File: src/rtl/alu_sequencer.sv
`default_nettype none
// ============================================================================
// Module   : alu_sequencer
// Purpose  : Sequences one ALU operation over the shared 8-bit bus
//            (load A, load B, execute, write back, capture flags).
//            Optional retired-op counter enabled by defining ALU_SEQ_OPCOUNT_EN.
// Revision : 1.0 - initial release
// ============================================================================
module alu_sequencer #(
    parameter int SETTLE_CYCLES = 1
) (
    input  logic        i_clk,
    input  logic        i_reset,
    input  logic        i_start,
    input  logic [1:0]  i_op,
    input  logic [1:0]  i_src_a,
    input  logic [1:0]  i_src_b,
    input  logic [1:0]  i_dst,
    input  logic        i_flag_c,
    input  logic        i_flag_z,
    output logic        o_busy,
    output logic        o_done,
    output logic        o_illegal,
    output logic [1:0]  o_reg_sel,
    output logic        o_reg_out_n,
    output logic        o_reg_in_n,
    output logic        o_load_a_n,
    output logic        o_load_b_n,
    output logic        o_alu_read_n,
    output logic        o_alu_subtract,
    output logic        o_alu_read_flags_n,
    output logic        o_flag_c,
    output logic        o_flag_z
`ifdef ALU_SEQ_OPCOUNT_EN
    ,
    output logic [15:0] o_op_count
`endif
);

    localparam logic [1:0] c_OP_ADD      = 2'b00;
    localparam logic [1:0] c_OP_SUB      = 2'b01;
    localparam logic [1:0] c_OP_CMP      = 2'b10;
    localparam logic [1:0] c_OP_ILL      = 2'b11;
    localparam logic [1:0] c_SETTLE_LAST = 2'(SETTLE_CYCLES - 1);

    typedef enum logic [2:0] {
        S_IDLE   = 3'd0,
        S_LOAD_A = 3'd1,
        S_LOAD_B = 3'd2,
        S_EXEC   = 3'd3,
        S_WRITE  = 3'd4,
        S_FLAGS  = 3'd5,
        S_DONE   = 3'd6
    } state_t;

    state_t     r_state;
    state_t     w_next_state;
    logic [1:0] r_op, r_src_a, r_src_b, r_dst, r_cnt;
    logic [1:0] w_op, w_src_a, w_src_b, w_dst, w_cnt;

    logic       r_busy, r_done, r_illegal, r_reg_out_n, r_reg_in_n;
    logic       r_load_a_n, r_load_b_n, r_alu_read_n, r_alu_subtract, r_alu_read_flags_n;
    logic       r_flag_c, r_flag_z;
    logic [1:0] r_reg_sel;

    logic       w_busy, w_done, w_illegal, w_reg_out_n, w_reg_in_n;
    logic       w_load_a_n, w_load_b_n, w_alu_read_n, w_alu_subtract, w_alu_read_flags_n;
    logic [1:0] w_reg_sel;

    // Outputs are decoded from the state being entered so they are registered
    // and stable for the whole cycle spent in that state.
    always_comb begin
        w_next_state       = r_state;
        w_op               = r_op;
        w_src_a            = r_src_a;
        w_src_b            = r_src_b;
        w_dst              = r_dst;
        w_cnt              = r_cnt;

        case (r_state)
            S_IDLE: begin
                if (i_start) begin
                    w_op         = i_op;
                    w_src_a      = i_src_a;
                    w_src_b      = i_src_b;
                    w_dst        = i_dst;
                    w_next_state = (i_op == c_OP_ILL) ? S_DONE : S_LOAD_A;
                end
            end
            S_LOAD_A: w_next_state = S_LOAD_B;
            S_LOAD_B: begin
                w_next_state = S_EXEC;
                w_cnt        = 2'd0;
            end
            S_EXEC: begin
                if (r_cnt == c_SETTLE_LAST) begin
                    w_next_state = (r_op == c_OP_CMP) ? S_FLAGS : S_WRITE;
                end else begin
                    w_cnt = r_cnt + 2'd1;
                end
            end
            S_WRITE:  w_next_state = S_FLAGS;
            S_FLAGS:  w_next_state = S_DONE;
            S_DONE:   w_next_state = S_IDLE;
            default:  w_next_state = S_IDLE;
        endcase

        w_busy             = (w_next_state != S_IDLE);
        w_done             = (w_next_state == S_DONE);
        w_illegal          = (w_next_state == S_DONE) && (w_op == c_OP_ILL);
        w_reg_sel          = 2'b00;
        w_reg_out_n        = 1'b1;
        w_reg_in_n         = 1'b1;
        w_load_a_n         = 1'b1;
        w_load_b_n         = 1'b1;
        w_alu_read_n       = 1'b1;
        w_alu_subtract     = 1'b0;
        w_alu_read_flags_n = 1'b1;

        case (w_next_state)
            S_LOAD_A: begin
                w_reg_sel   = w_src_a;
                w_reg_out_n = 1'b0;
                w_load_a_n  = 1'b0;
            end
            S_LOAD_B: begin
                w_reg_sel   = w_src_b;
                w_reg_out_n = 1'b0;
                w_load_b_n  = 1'b0;
            end
            S_EXEC: begin
                w_alu_read_n   = 1'b0;
                w_alu_subtract = (w_op != c_OP_ADD);
            end
            S_WRITE: begin
                w_alu_read_n   = 1'b0;
                w_alu_subtract = (w_op == c_OP_SUB);
                w_reg_sel      = w_dst;
                w_reg_in_n     = 1'b0;
            end
            S_FLAGS:  w_alu_read_flags_n = 1'b0;
            default:  ;
        endcase
    end

    always_ff @(posedge i_clk or posedge i_reset) begin
        if (i_reset) begin
            r_state            <= S_IDLE;
            r_op               <= 2'b00;
            r_src_a            <= 2'b00;
            r_src_b            <= 2'b00;
            r_dst              <= 2'b00;
            r_cnt              <= 2'b00;
            r_busy             <= 1'b0;
            r_done             <= 1'b0;
            r_illegal          <= 1'b0;
            r_reg_sel          <= 2'b00;
            r_reg_out_n        <= 1'b1;
            r_reg_in_n         <= 1'b1;
            r_load_a_n         <= 1'b1;
            r_load_b_n         <= 1'b1;
            r_alu_read_n       <= 1'b1;
            r_alu_subtract     <= 1'b0;
            r_alu_read_flags_n <= 1'b1;
            r_flag_c           <= 1'b0;
            r_flag_z           <= 1'b0;
        end else begin
            r_state            <= w_next_state;
            r_op               <= w_op;
            r_src_a            <= w_src_a;
            r_src_b            <= w_src_b;
            r_dst              <= w_dst;
            r_cnt              <= w_cnt;
            r_busy             <= w_busy;
            r_done             <= w_done;
            r_illegal          <= w_illegal;
            r_reg_sel          <= w_reg_sel;
            r_reg_out_n        <= w_reg_out_n;
            r_reg_in_n         <= w_reg_in_n;
            r_load_a_n         <= w_load_a_n;
            r_load_b_n         <= w_load_b_n;
            r_alu_read_n       <= w_alu_read_n;
            r_alu_subtract     <= w_alu_subtract;
            r_alu_read_flags_n <= w_alu_read_flags_n;
            if (r_state == S_FLAGS) begin
                r_flag_c <= i_flag_c;
                r_flag_z <= i_flag_z;
            end
        end
    end

    assign o_busy             = r_busy;
    assign o_done             = r_done;
    assign o_illegal          = r_illegal;
    assign o_reg_sel          = r_reg_sel;
    assign o_reg_out_n        = r_reg_out_n;
    assign o_reg_in_n         = r_reg_in_n;
    assign o_load_a_n         = r_load_a_n;
    assign o_load_b_n         = r_load_b_n;
    assign o_alu_read_n       = r_alu_read_n;
    assign o_alu_subtract     = r_alu_subtract;
    assign o_alu_read_flags_n = r_alu_read_flags_n;
    assign o_flag_c           = r_flag_c;
    assign o_flag_z           = r_flag_z;

`ifdef ALU_SEQ_OPCOUNT_EN
    logic [15:0] r_op_count;

    // Counts retired legal ops; wraps naturally at 16 bits.
    always_ff @(posedge i_clk or posedge i_reset) begin
        if (i_reset) begin
            r_op_count <= 16'h0000;
        end else if ((r_state == S_DONE) && (r_op != c_OP_ILL)) begin
            r_op_count <= r_op_count + 16'h0001;
        end
    end

    assign o_op_count = r_op_count;
`endif

endmodule
`default_nettype wire
File: config.mk
export PLATFORM = asap7
export DESIGN_NAME = alu_sequencer
export DESIGN_NICKNAME = d
export VERILOG_FILES = /design/src/rtl/alu_sequencer.sv
export SDC_FILE = /design/constraint.sdc
export NUM_CORES = 1
export LEC_CHECK = 0
export ABC_AREA = 0
export ABC_CLOCK_PERIOD_IN_PS = 170
export BUFFER_PORTS_ARGS = -buffer_cell BUFx2_ASAP7_75t_R
export CAP_MARGIN = 0
export CORE_MARGIN = 2
export CORE_UTILIZATION = 49
export CORNER = BC
export CTS_CLUSTER_DIAMETER = 15
export CTS_CLUSTER_SIZE = 14
export DETAILED_ROUTE_END_ITERATION = 10
export GPL_ROUTABILITY_DRIVEN = 0
export PLACE_DENSITY = 0.76
export SLEW_MARGIN = 40
export SYNTH_ARGS = -nofsm -noshare
export SYNTH_HDL_FRONTEND = slang
export SYNTH_SLANG_ARGS = --single-unit
File: constraint.sdc
# times in ps, capacitances in fF
create_clock -name i_clk -period 170 [get_ports i_clk]
set_input_delay 17 -clock i_clk [delete_from_list [all_inputs] [get_ports i_clk]]
set_output_delay 17 -clock i_clk [all_outputs]
set_load 0.5 [all_outputs]
==> metrics.txt, run 1 <==
root buffer cell BUFx2; vias in the first global route 1165; Pre-Repair DR Iteration Count 2; Worst Skew 2.86 ps; RSZ-0062 raised after global routing true; Via density 5.40; CTS sink cnt 25; core area 33.1 µm²; Seq/Total Area, Yosys 55.7%; startpoint class of the critical path register; Clock Tree Buf Depth 2; Port Buffers 26; Boundary Pins 27; leak pwr 11.6 nW; vias 1214; simple-gate portion of the synthesized area 17.9%; min Tclk post-route 168 ps; total power 1.06 mW; die area 97.9 µm²; largest net degree at the start of global routing 15; P per Cell Area 45700 nW/µm²; initial cell density of the core 51.5%; WS Path Type reg -> reg; CTS tree done; DRT M2 WL 109 µm; DR DRC count 0; All-Layer GR Usage 4.15%; critical path required time 204 ps; worst slew pin tran 97.6 ps; largest family of logic cells by synthesized area simple AND/OR/NAND/NOR gates; DRT Wirelength 330 µm; Die Height 9.90 µm; crit path max fanout 8; Skew-Pair Late Insertion Delay 36 ps; XOR/XNOR share of the synthesized area 0.942%; post-synthesis compound-gate area fraction 15.2%; Ant. Diodes 0; CTS buffer count 3; area share of the largest cell type after synthesis 55.7%; Reg clk slew, reported paths 29 ps; final worst slack 2.05 ps; pre-CTS setup slack 3.83 ps; fmax 5950 MHz; width of the chip 9.90 µm; Syn Area/Cell 0.153 µm²; final slew viol count 0; Slew headroom 69.5%; DP HPWL 268 µm; Iter 0 DRT Violations 33; HP Class in -> reg; WL per Instance 1.47 µm; HP Start i_op[0]; M4 wire len 32 µm; first-pass GRT wire length 542 µm; fraction of final layout cells sized beyond drive strength 1 43.2%; cell row count 21; Final ANT Viol Nets 0; worst vdd ir 22.3 mV; Layout Nets 197; H-tree depth 1; M3 wire len 167 µm; most frequent cells in the layout BUFx2 (37), DFFASRHQNx1 (25), TIEHIx1 (25), INVx1 (24), BUFx3 (10); GR Overflow Total 0; synth warn 1; Worst R2R Start r_state[2]$_DFF_PP0_; ys async rst share 100%; Post-synth top flop DFFASRHQNx1; top post-synthesis cells by area DFFASRHQNx1 (56%), INVx1 (6.4%), AND2x2 (3.6%); max_cap viols 0; status finished clean; P&R area growth vs syn 36.3%; Synth cell types 26; mapped cell area 17.0 µm²; critical path endpoint category register; final hold vios 0; final setup fails 0; CP Launch Point r_state[2]$_DFF_PP0_; Synth area leader DFFASRHQNx1; Core Util, Final 70.2%; post-synthesis cell count 111; synthesis-stage register bit count 25; final period utilization 98.8%; WP data arrival 201 ps; most common cell after layout, fill and taps aside BUFx2; post-synthesis adder-cell area fraction 0%
final timing paths:
check / end / slack (ps) / cells past startpoint
min reg2reg: r_cnt[1]$_DFFE_PP0P_ / 41 / 1
min: o_load_a_n$_DFF_PP1_ / 3 / 3
min in group asynchronous: o_alu_subtract$_DFF_PP0_ / 9 / 3
max reg2reg: o_reg_sel[1]$_DFF_PP0_ / 2 / 6
max: o_reg_sel[1]$_DFF_PP0_ / 2 / 6
max in group asynchronous: o_done$_DFF_PP0_ / 103 / 4
registers in the layout (all words and copies together) (netlist names), 2 cells and up:
name and flops:
r_op 2, r_dst 2, r_src_b 2, r_cnt 2
o_reg_sel 2, r_state 3
cell families after synthesis:
| kind of cell | Yosys count |
|---|---|
| other | 1 |
| AND/OR/NAND/NOR | 33 |
| flip-flops | 25 |
| buffers and inverters | 29 |
| XOR/XNOR | 1 |
| AO/OA/AOI/OAI | 22 |
metrics by stage:
step,setup TNS (ps),hold WS (ps),instance area [µm²],std cells
floorplan,-4.24,21.3,18.1,135
global placement,0,33.8,21.7,209
detailed placement,0,34.2,21.7,209
CTS,0,2.19,22.6,221
global route,-5.44,1.78,23.2,225
finish,0,2.76,23.2,225
worst max-delay path, stage by stage (launching register included):
cell and delay, ps:
DFFASRHQNx1 50, AND4x1 26, BUFx6f 17, BUFx12f 15, NOR2x1 8, AO21x1 19, AO222x2 30
repair_timing:
action | 4_1_cts | 5_1_grt
setup buffers | 1 | 4
pin swaps | 0 | 4
endpoints found under the setup margin | 3 | 4
endpoints found under the hold margin | 13 | 0
resized for setup | 0 | 4
hold buffers | 7 | 0
layout make-up:
cell class	instances	area, µm²
fill	166	9.86
sequential	25	9.48
multi-input combinational	56	5.98
timing repair buffer	47	3.98
tap	42	1.22
inverter	26	1.17
tie	25	1.09
clock buffer	4	0.292
Yosys cell counts, types with 4 or more instances:
cell type / n
AO21x1: 6
DFFASRHQNx1: 25
AND3x1: 5
OR4x1: 5
AND2x2: 7
OA21x2: 5
OR2x2: 4
NOR2x1: 6
INVx1: 25
layer usage:
layer	vias up	track usage, %	share of wire (%)
M6	0	0	0
M2	652	8.46	33
M7	-	0	0
M4	19	1.68	9.7
M3	67	8.36	51
M1	476	-	-
M5	0	1.79	6.4
report_power, final:
part           leakage, nW  switching [mW]  internal (mW)
logic                 8.51           0.259          0.338
registers             2.88          0.0431          0.326
clock network        0.174          0.0634         0.0317
Note: power is estimated with default switching activity, not from simulation.
==> run 2: changes to the inputs <==
Settings changed: BUFFER_PORTS_ARGS -buffer_cell BUFx2_ASAP7_75t_R to -buffer_cell BUFx3_ASAP7_75t_R, CORE_MARGIN 2 to default, MAX_ROUTING_LAYER from default to M5.
==> run 2 against run 1 <==
  * Via count grew 1.6%
  * Combinational power fell by 3%
  * Clock power shrank 2.7%
  * Worst setup slack better by 0.28 ps
  * Global-route usage rose by 4.3 points
  * Clock skew is essentially flat
  * Sequential power is essentially flat
  * First-iteration DRC count decreased by 100%
  * Hold slack gained 0.25 ps
  * Maximum frequency up 0.16%
  * Total power down 2.2%
  * Cell area shrank 1.1%
  * Critical path type unchanged
  * Largest cell class unchanged
  * Largest power group unchanged
==> metrics.txt, run 2 (synthesis results as in run 1) <==
CTS tree done; P per Cell Area 45200 nW/µm²; fmax 5960 MHz; GR Overflow Total 0; vias in the first global route 1142; final hold vios 0; P&R area growth vs syn 34.8%; total power 1.04 mW; fraction of final layout cells sized beyond drive strength 1 42.8%; H-tree depth 1; WP data arrival 200 ps; crit path max fanout 8; Final ANT Viol Nets 0; Layout Nets 194; WHS 3.01 ps; final slew viol count 0; worst slew pin tran 77.0 ps; Final Cell Area 22.9 µm²; Reg with most FFs r_state; max_cap viols 0; Ant. Diodes 0; leak pwr 11.6 nW; cell row count 21; critical path endpoint category register; core area 33.1 µm²; DRT Wirelength 300 µm; final setup fails 0; width of the chip 7.90 µm; Worst Skew 2.81 ps; WS Path Type reg -> reg; root buffer cell BUFx2; DR DRC count 0; most common cell after layout, fill and taps aside BUFx3; first-pass GRT wire length 507 µm; Skew-Pair Late Insertion Delay 35 ps; critical path required time 202 ps; Iter 0 DRT Violations 0; M4 wire len 32 µm; Clock Tree Buf Depth 2; min Tclk post-route 168 ps; Setup TNS 0 ps; dpl cell area 21.9 µm²; M3 wire len 151 µm; Die Height 7.90 µm; CTS buffer count 3; Boundary Pins 27; DRT M2 WL 100 µm; most frequent cells in the layout BUFx3 (36), DFFASRHQNx1 (25), TIEHIx1 (25), INVx1 (24), BUFx2 (11); Reg clk slew, reported paths 28 ps; worst vdd ir 23.8 mV; status finished clean; Port Buffers 26; final period utilization 98.6%; largest net degree at the start of global routing 16; initial cell density of the core 51.5%; Pre-Repair DR Iteration Count 1; vias 1234; startpoint class of the critical path register; die area 62.3 µm²; All-Layer GR Usage 8.47%; Slew headroom 75.9%; CTS sink cnt 25; max reg flops 3; DP HPWL 239 µm; final-layout fill cell count 163; Via density 5.56; HP Class in -> reg; WL per Instance 1.35 µm
==> run 2: worst max-delay path: stages (launching register included) <==
cell and delay [ps]:
DFFASRHQNx1 46, AND4x2 39, BUFx6f 20, NOR2x1 8, AO21x1 19, AO222x2 29
==> run 2: worst paths after layout <==
path	endpoint	slack (ps)	startpoint	cells after the start
setup / recovery	o_reg_sel[0]$_DFF_PP0_	2	r_state[2]$_DFF_PP0_	5
hold / removal	o_load_a_n$_DFF_PP1_	3	i_op[0]	3
setup reg to reg	o_reg_sel[0]$_DFF_PP0_	2	r_state[2]$_DFF_PP0_	5
hold reg to reg	r_cnt[1]$_DFFE_PP0P_	41	r_cnt[1]$_DFFE_PP0P_	1
max in group asynchronous	r_cnt[0]$_DFFE_PP0P_	108	i_reset	4
min in group asynchronous	o_alu_subtract$_DFF_PP0_	4	i_reset	3
==> run 2: timing repair <==
action                     4_1_cts  5_1_grt
setup endpoints to repair        3        3
pin swaps                        1        5
hold endpoints to repair        10        0
hold buffers                     7        0
setup buffers                    1        1
gates resized for setup          2        1
==> run 2: per-layer routing <==
metal  part of all wire [%]  track usage [%]  vias to the layer above
M1                        -                -                      470
M2                       33             13.7                      665
M3                       50             13.6                       80
M4                       11             2.08                       19
M5                      5.0             2.23                        0
M6                        0                -                        0
M7                        0                -                        -
==> run 2: stage by stage <==
step	util [%]	std cells	worst slack, ps
2_1_floorplan	-	135	-2.42
3_3_place_gp	66.3	209	3.06
3_5_place_dp	66.3	209	0.0801
4_1_cts	69.1	221	0.117
5_1_grt	69.4	222	-0.261
6_report	69.4	222	2.33
==> run 2: layout make-up <==
type	count	area (µm²)	share of cell area, %
Sequential cell	25	9.48	41.3
Multi-Input combinational cell	56	5.89	25.7
Timing Repair Buffer	44	3.81	16.6
Tap cell	42	1.22	5.34
Inverter	26	1.17	5.08
Tie cell	25	1.09	4.76
Clock buffer	4	0.292	1.27
==> run 2: power by group <==
part	internal [mW]	leakage, nW	switching (mW)
logic	0.323	8.51	0.256
registers	0.326	2.88	0.0403
clock network	0.0316	0.174	0.0609
==> run 3: changes to the inputs <==
Settings changed: CORE_ASPECT_RATIO from default to 1.75.
==> run 3 against run 2 <==
  * Die area is 1.5% higher
  * Critical endpoint is now o_reg_sel[1]$_DFF_PP0_
  * Critical path type unchanged
  * Sequential share of layout area is 1.0 points lower
  * Hold slack better by 0.24 ps
==> metrics.txt, run 3 (synthesis results as in run 1) <==
first-pass GRT wire length 492 µm; Crit path max-delay family compound AO/OA/AOI/OAI gates; WP data arrival 201 ps; H-tree depth 1; Reg2Reg Depth 5; Worst R2R Start r_state[0]$_DFF_PP0_; Ant. Diodes 0; M2 Usage GRT 11.2%; Slowest-stage cell, CP DFFASRHQNx1; leak pwr 11.7 nW; root buffer cell BUFx2; M3 Track Usage GR 13.5%; largest net degree at the start of global routing 16; WL per Instance 1.26 µm; DR DRC count 0; Clock Tree Buf Depth 2; max reg flops 3; CTS tree done; total power 1.04 mW; final setup fails 0; Final ANT Viol Nets 0; crit path max fanout 8; Reg clk slew, reported paths 29 ps; crit path capture o_reg_sel[1]$_DFF_PP0_; vias 1231; All-Layer GR Usage 7.73%; Port Buffers 26; CTS buffer count 3; RR Endpoint o_reg_sel[1]$_DFF_PP0_; worst path bufs/invs 1; WHS 3.25 ps; status finished clean; worst slew pin tran 101 ps; Skew-Pair Late Insertion Delay 36 ps; CP Launch Point r_state[0]$_DFF_PP0_; min Tclk post-route 167 ps; DRT Wirelength 300 µm; startpoint class of the critical path register; critical path required time 203 ps; Reg with most FFs r_state; final slew viol count 0; critical path endpoint category register; P per Cell Area 44100 nW/µm²; Iter 0 DRT Violations 15; vias in the first global route 1193; Setup TNS 0 ps; Pre-Repair DR Iteration Count 3; Die Height 9.80 µm; RSZ-0062 raised after global routing false; initial cell density of the core 50.9%; final period utilization 98.3%; final hold vios 0; GR Overflow Total 0; cell row count 28; Boundary Pins 27; Slew headroom 68.3%; crit path cell chain AND4x2 > BUFx3 > NOR2x1 > AO21x1 > AO222x2; fmax 5980 MHz; worst vdd ir 11.7 mV; WS Path Type reg -> reg; fraction of final layout cells sized beyond drive strength 1 43.2%; Layout Nets 197; HP Class in -> reg; most frequent cells in the layout BUFx3 (38), DFFASRHQNx1 (25), TIEHIx1 (25), INVx1 (24), BUFx2 (13); width of the chip 6.46 µm; core area 33.5 µm²; r2r setup slk 3 ps; max_cap viols 0; Final Cell Area 23.5 µm²; P&R area growth vs syn 38.1%; Worst path max stage delay 47 ps; CTS sink cnt 25; DP HPWL 243 µm; Worst Skew 3.06 ps; Via density 5.15; GR Util M4 1.73%; most common cell after layout, fill and taps aside BUFx3; Crit. path cell count 5; dpl cell area 22.3 µm²; GR peak layer M3; die area 63.3 µm²
run 3: cell types whose count changed in the layout (fill, tap and decap cells not counted):
cell    previous run  this run
BUFx6f             1         0
BUFx2             11        13
BUFx3             36        38
AND3x1             4         5
AND3x2             1         0
run 3: worst min-delay path by stage:
stage	depth (start not counted)	slack [ps]	startpoint	to
4_1_cts	3	0.4	i_op[1]	o_load_a_n$_DFF_PP1_
6_report	3	3	i_src_b[0]	r_src_b[0]$_DFF_PP0_
3_5_place_dp	2	33	i_src_b[0]	r_src_b[0]$_DFF_PP0_
5_1_grt	3	2	i_dst[0]	r_dst[0]$_DFF_PP0_
3_3_place_gp	2	33	i_dst[1]	r_dst[1]$_DFF_PP0_
2_1_floorplan	1	21	i_src_b[0]	r_src_b[0]$_DFF_PP0_
run 3: cell type report:
type	count	area, µm²
clock buffers	4	0.292
fillers	194	9.96
inverters	26	1.17
multi-input cells	56	5.88
flip-flops and latches	25	9.48
well taps	56	1.63
tie cells	25	1.09
repair buffers	47	3.98
run 3: power by group:
group / switching [mW] / leakage, nW / total [mW] / internal (mW)
Combinational: 0.252 / 8.61 / 0.574 / 0.322
Clock: 0.0636 / 0.174 / 0.0953 / 0.0316
Sequential: 0.0421 / 2.88 / 0.368 / 0.326
Total: 0.358 / 11.7 / 1.04 / 0.679
run 3: timing repair:
| item | in CTS | in global routing |
|---|---|---|
| hold buffers | 8 | 1 |
| gates resized for setup | 2 | 0 |
| setup buffers | 0 | 3 |
| endpoints found under the hold margin | 15 | 1 |
| pin swaps | 0 | 1 |
| endpoints found under the setup margin | 2 | 2 |
run 3: layer usage:
layer  vias up  routed length [µm]
M1         476                   -
M2         660                  92
M3          77                 165
M4          18                  29
M5           0                  12
M6           0                   0
M7           -                   0
run 3: through the flow:
stage                     util, %  instances  setup WS (ps)
final                        70.3        239           2.83
after floorplan                 -        135          -2.42
after global routing         70.3        239         0.0317
after global placement       66.6        223           6.68
after CTS                    69.3        235           1.14
after detailed placement     66.6        223           3.91
run 3: worst reg2reg max path, stage delays in order, from the launching register on:
cell and delay, ps:
DFFASRHQNx1 47, AND4x2 34, BUFx3 24, NOR2x1 10
AO21x1 19, AO222x2 31
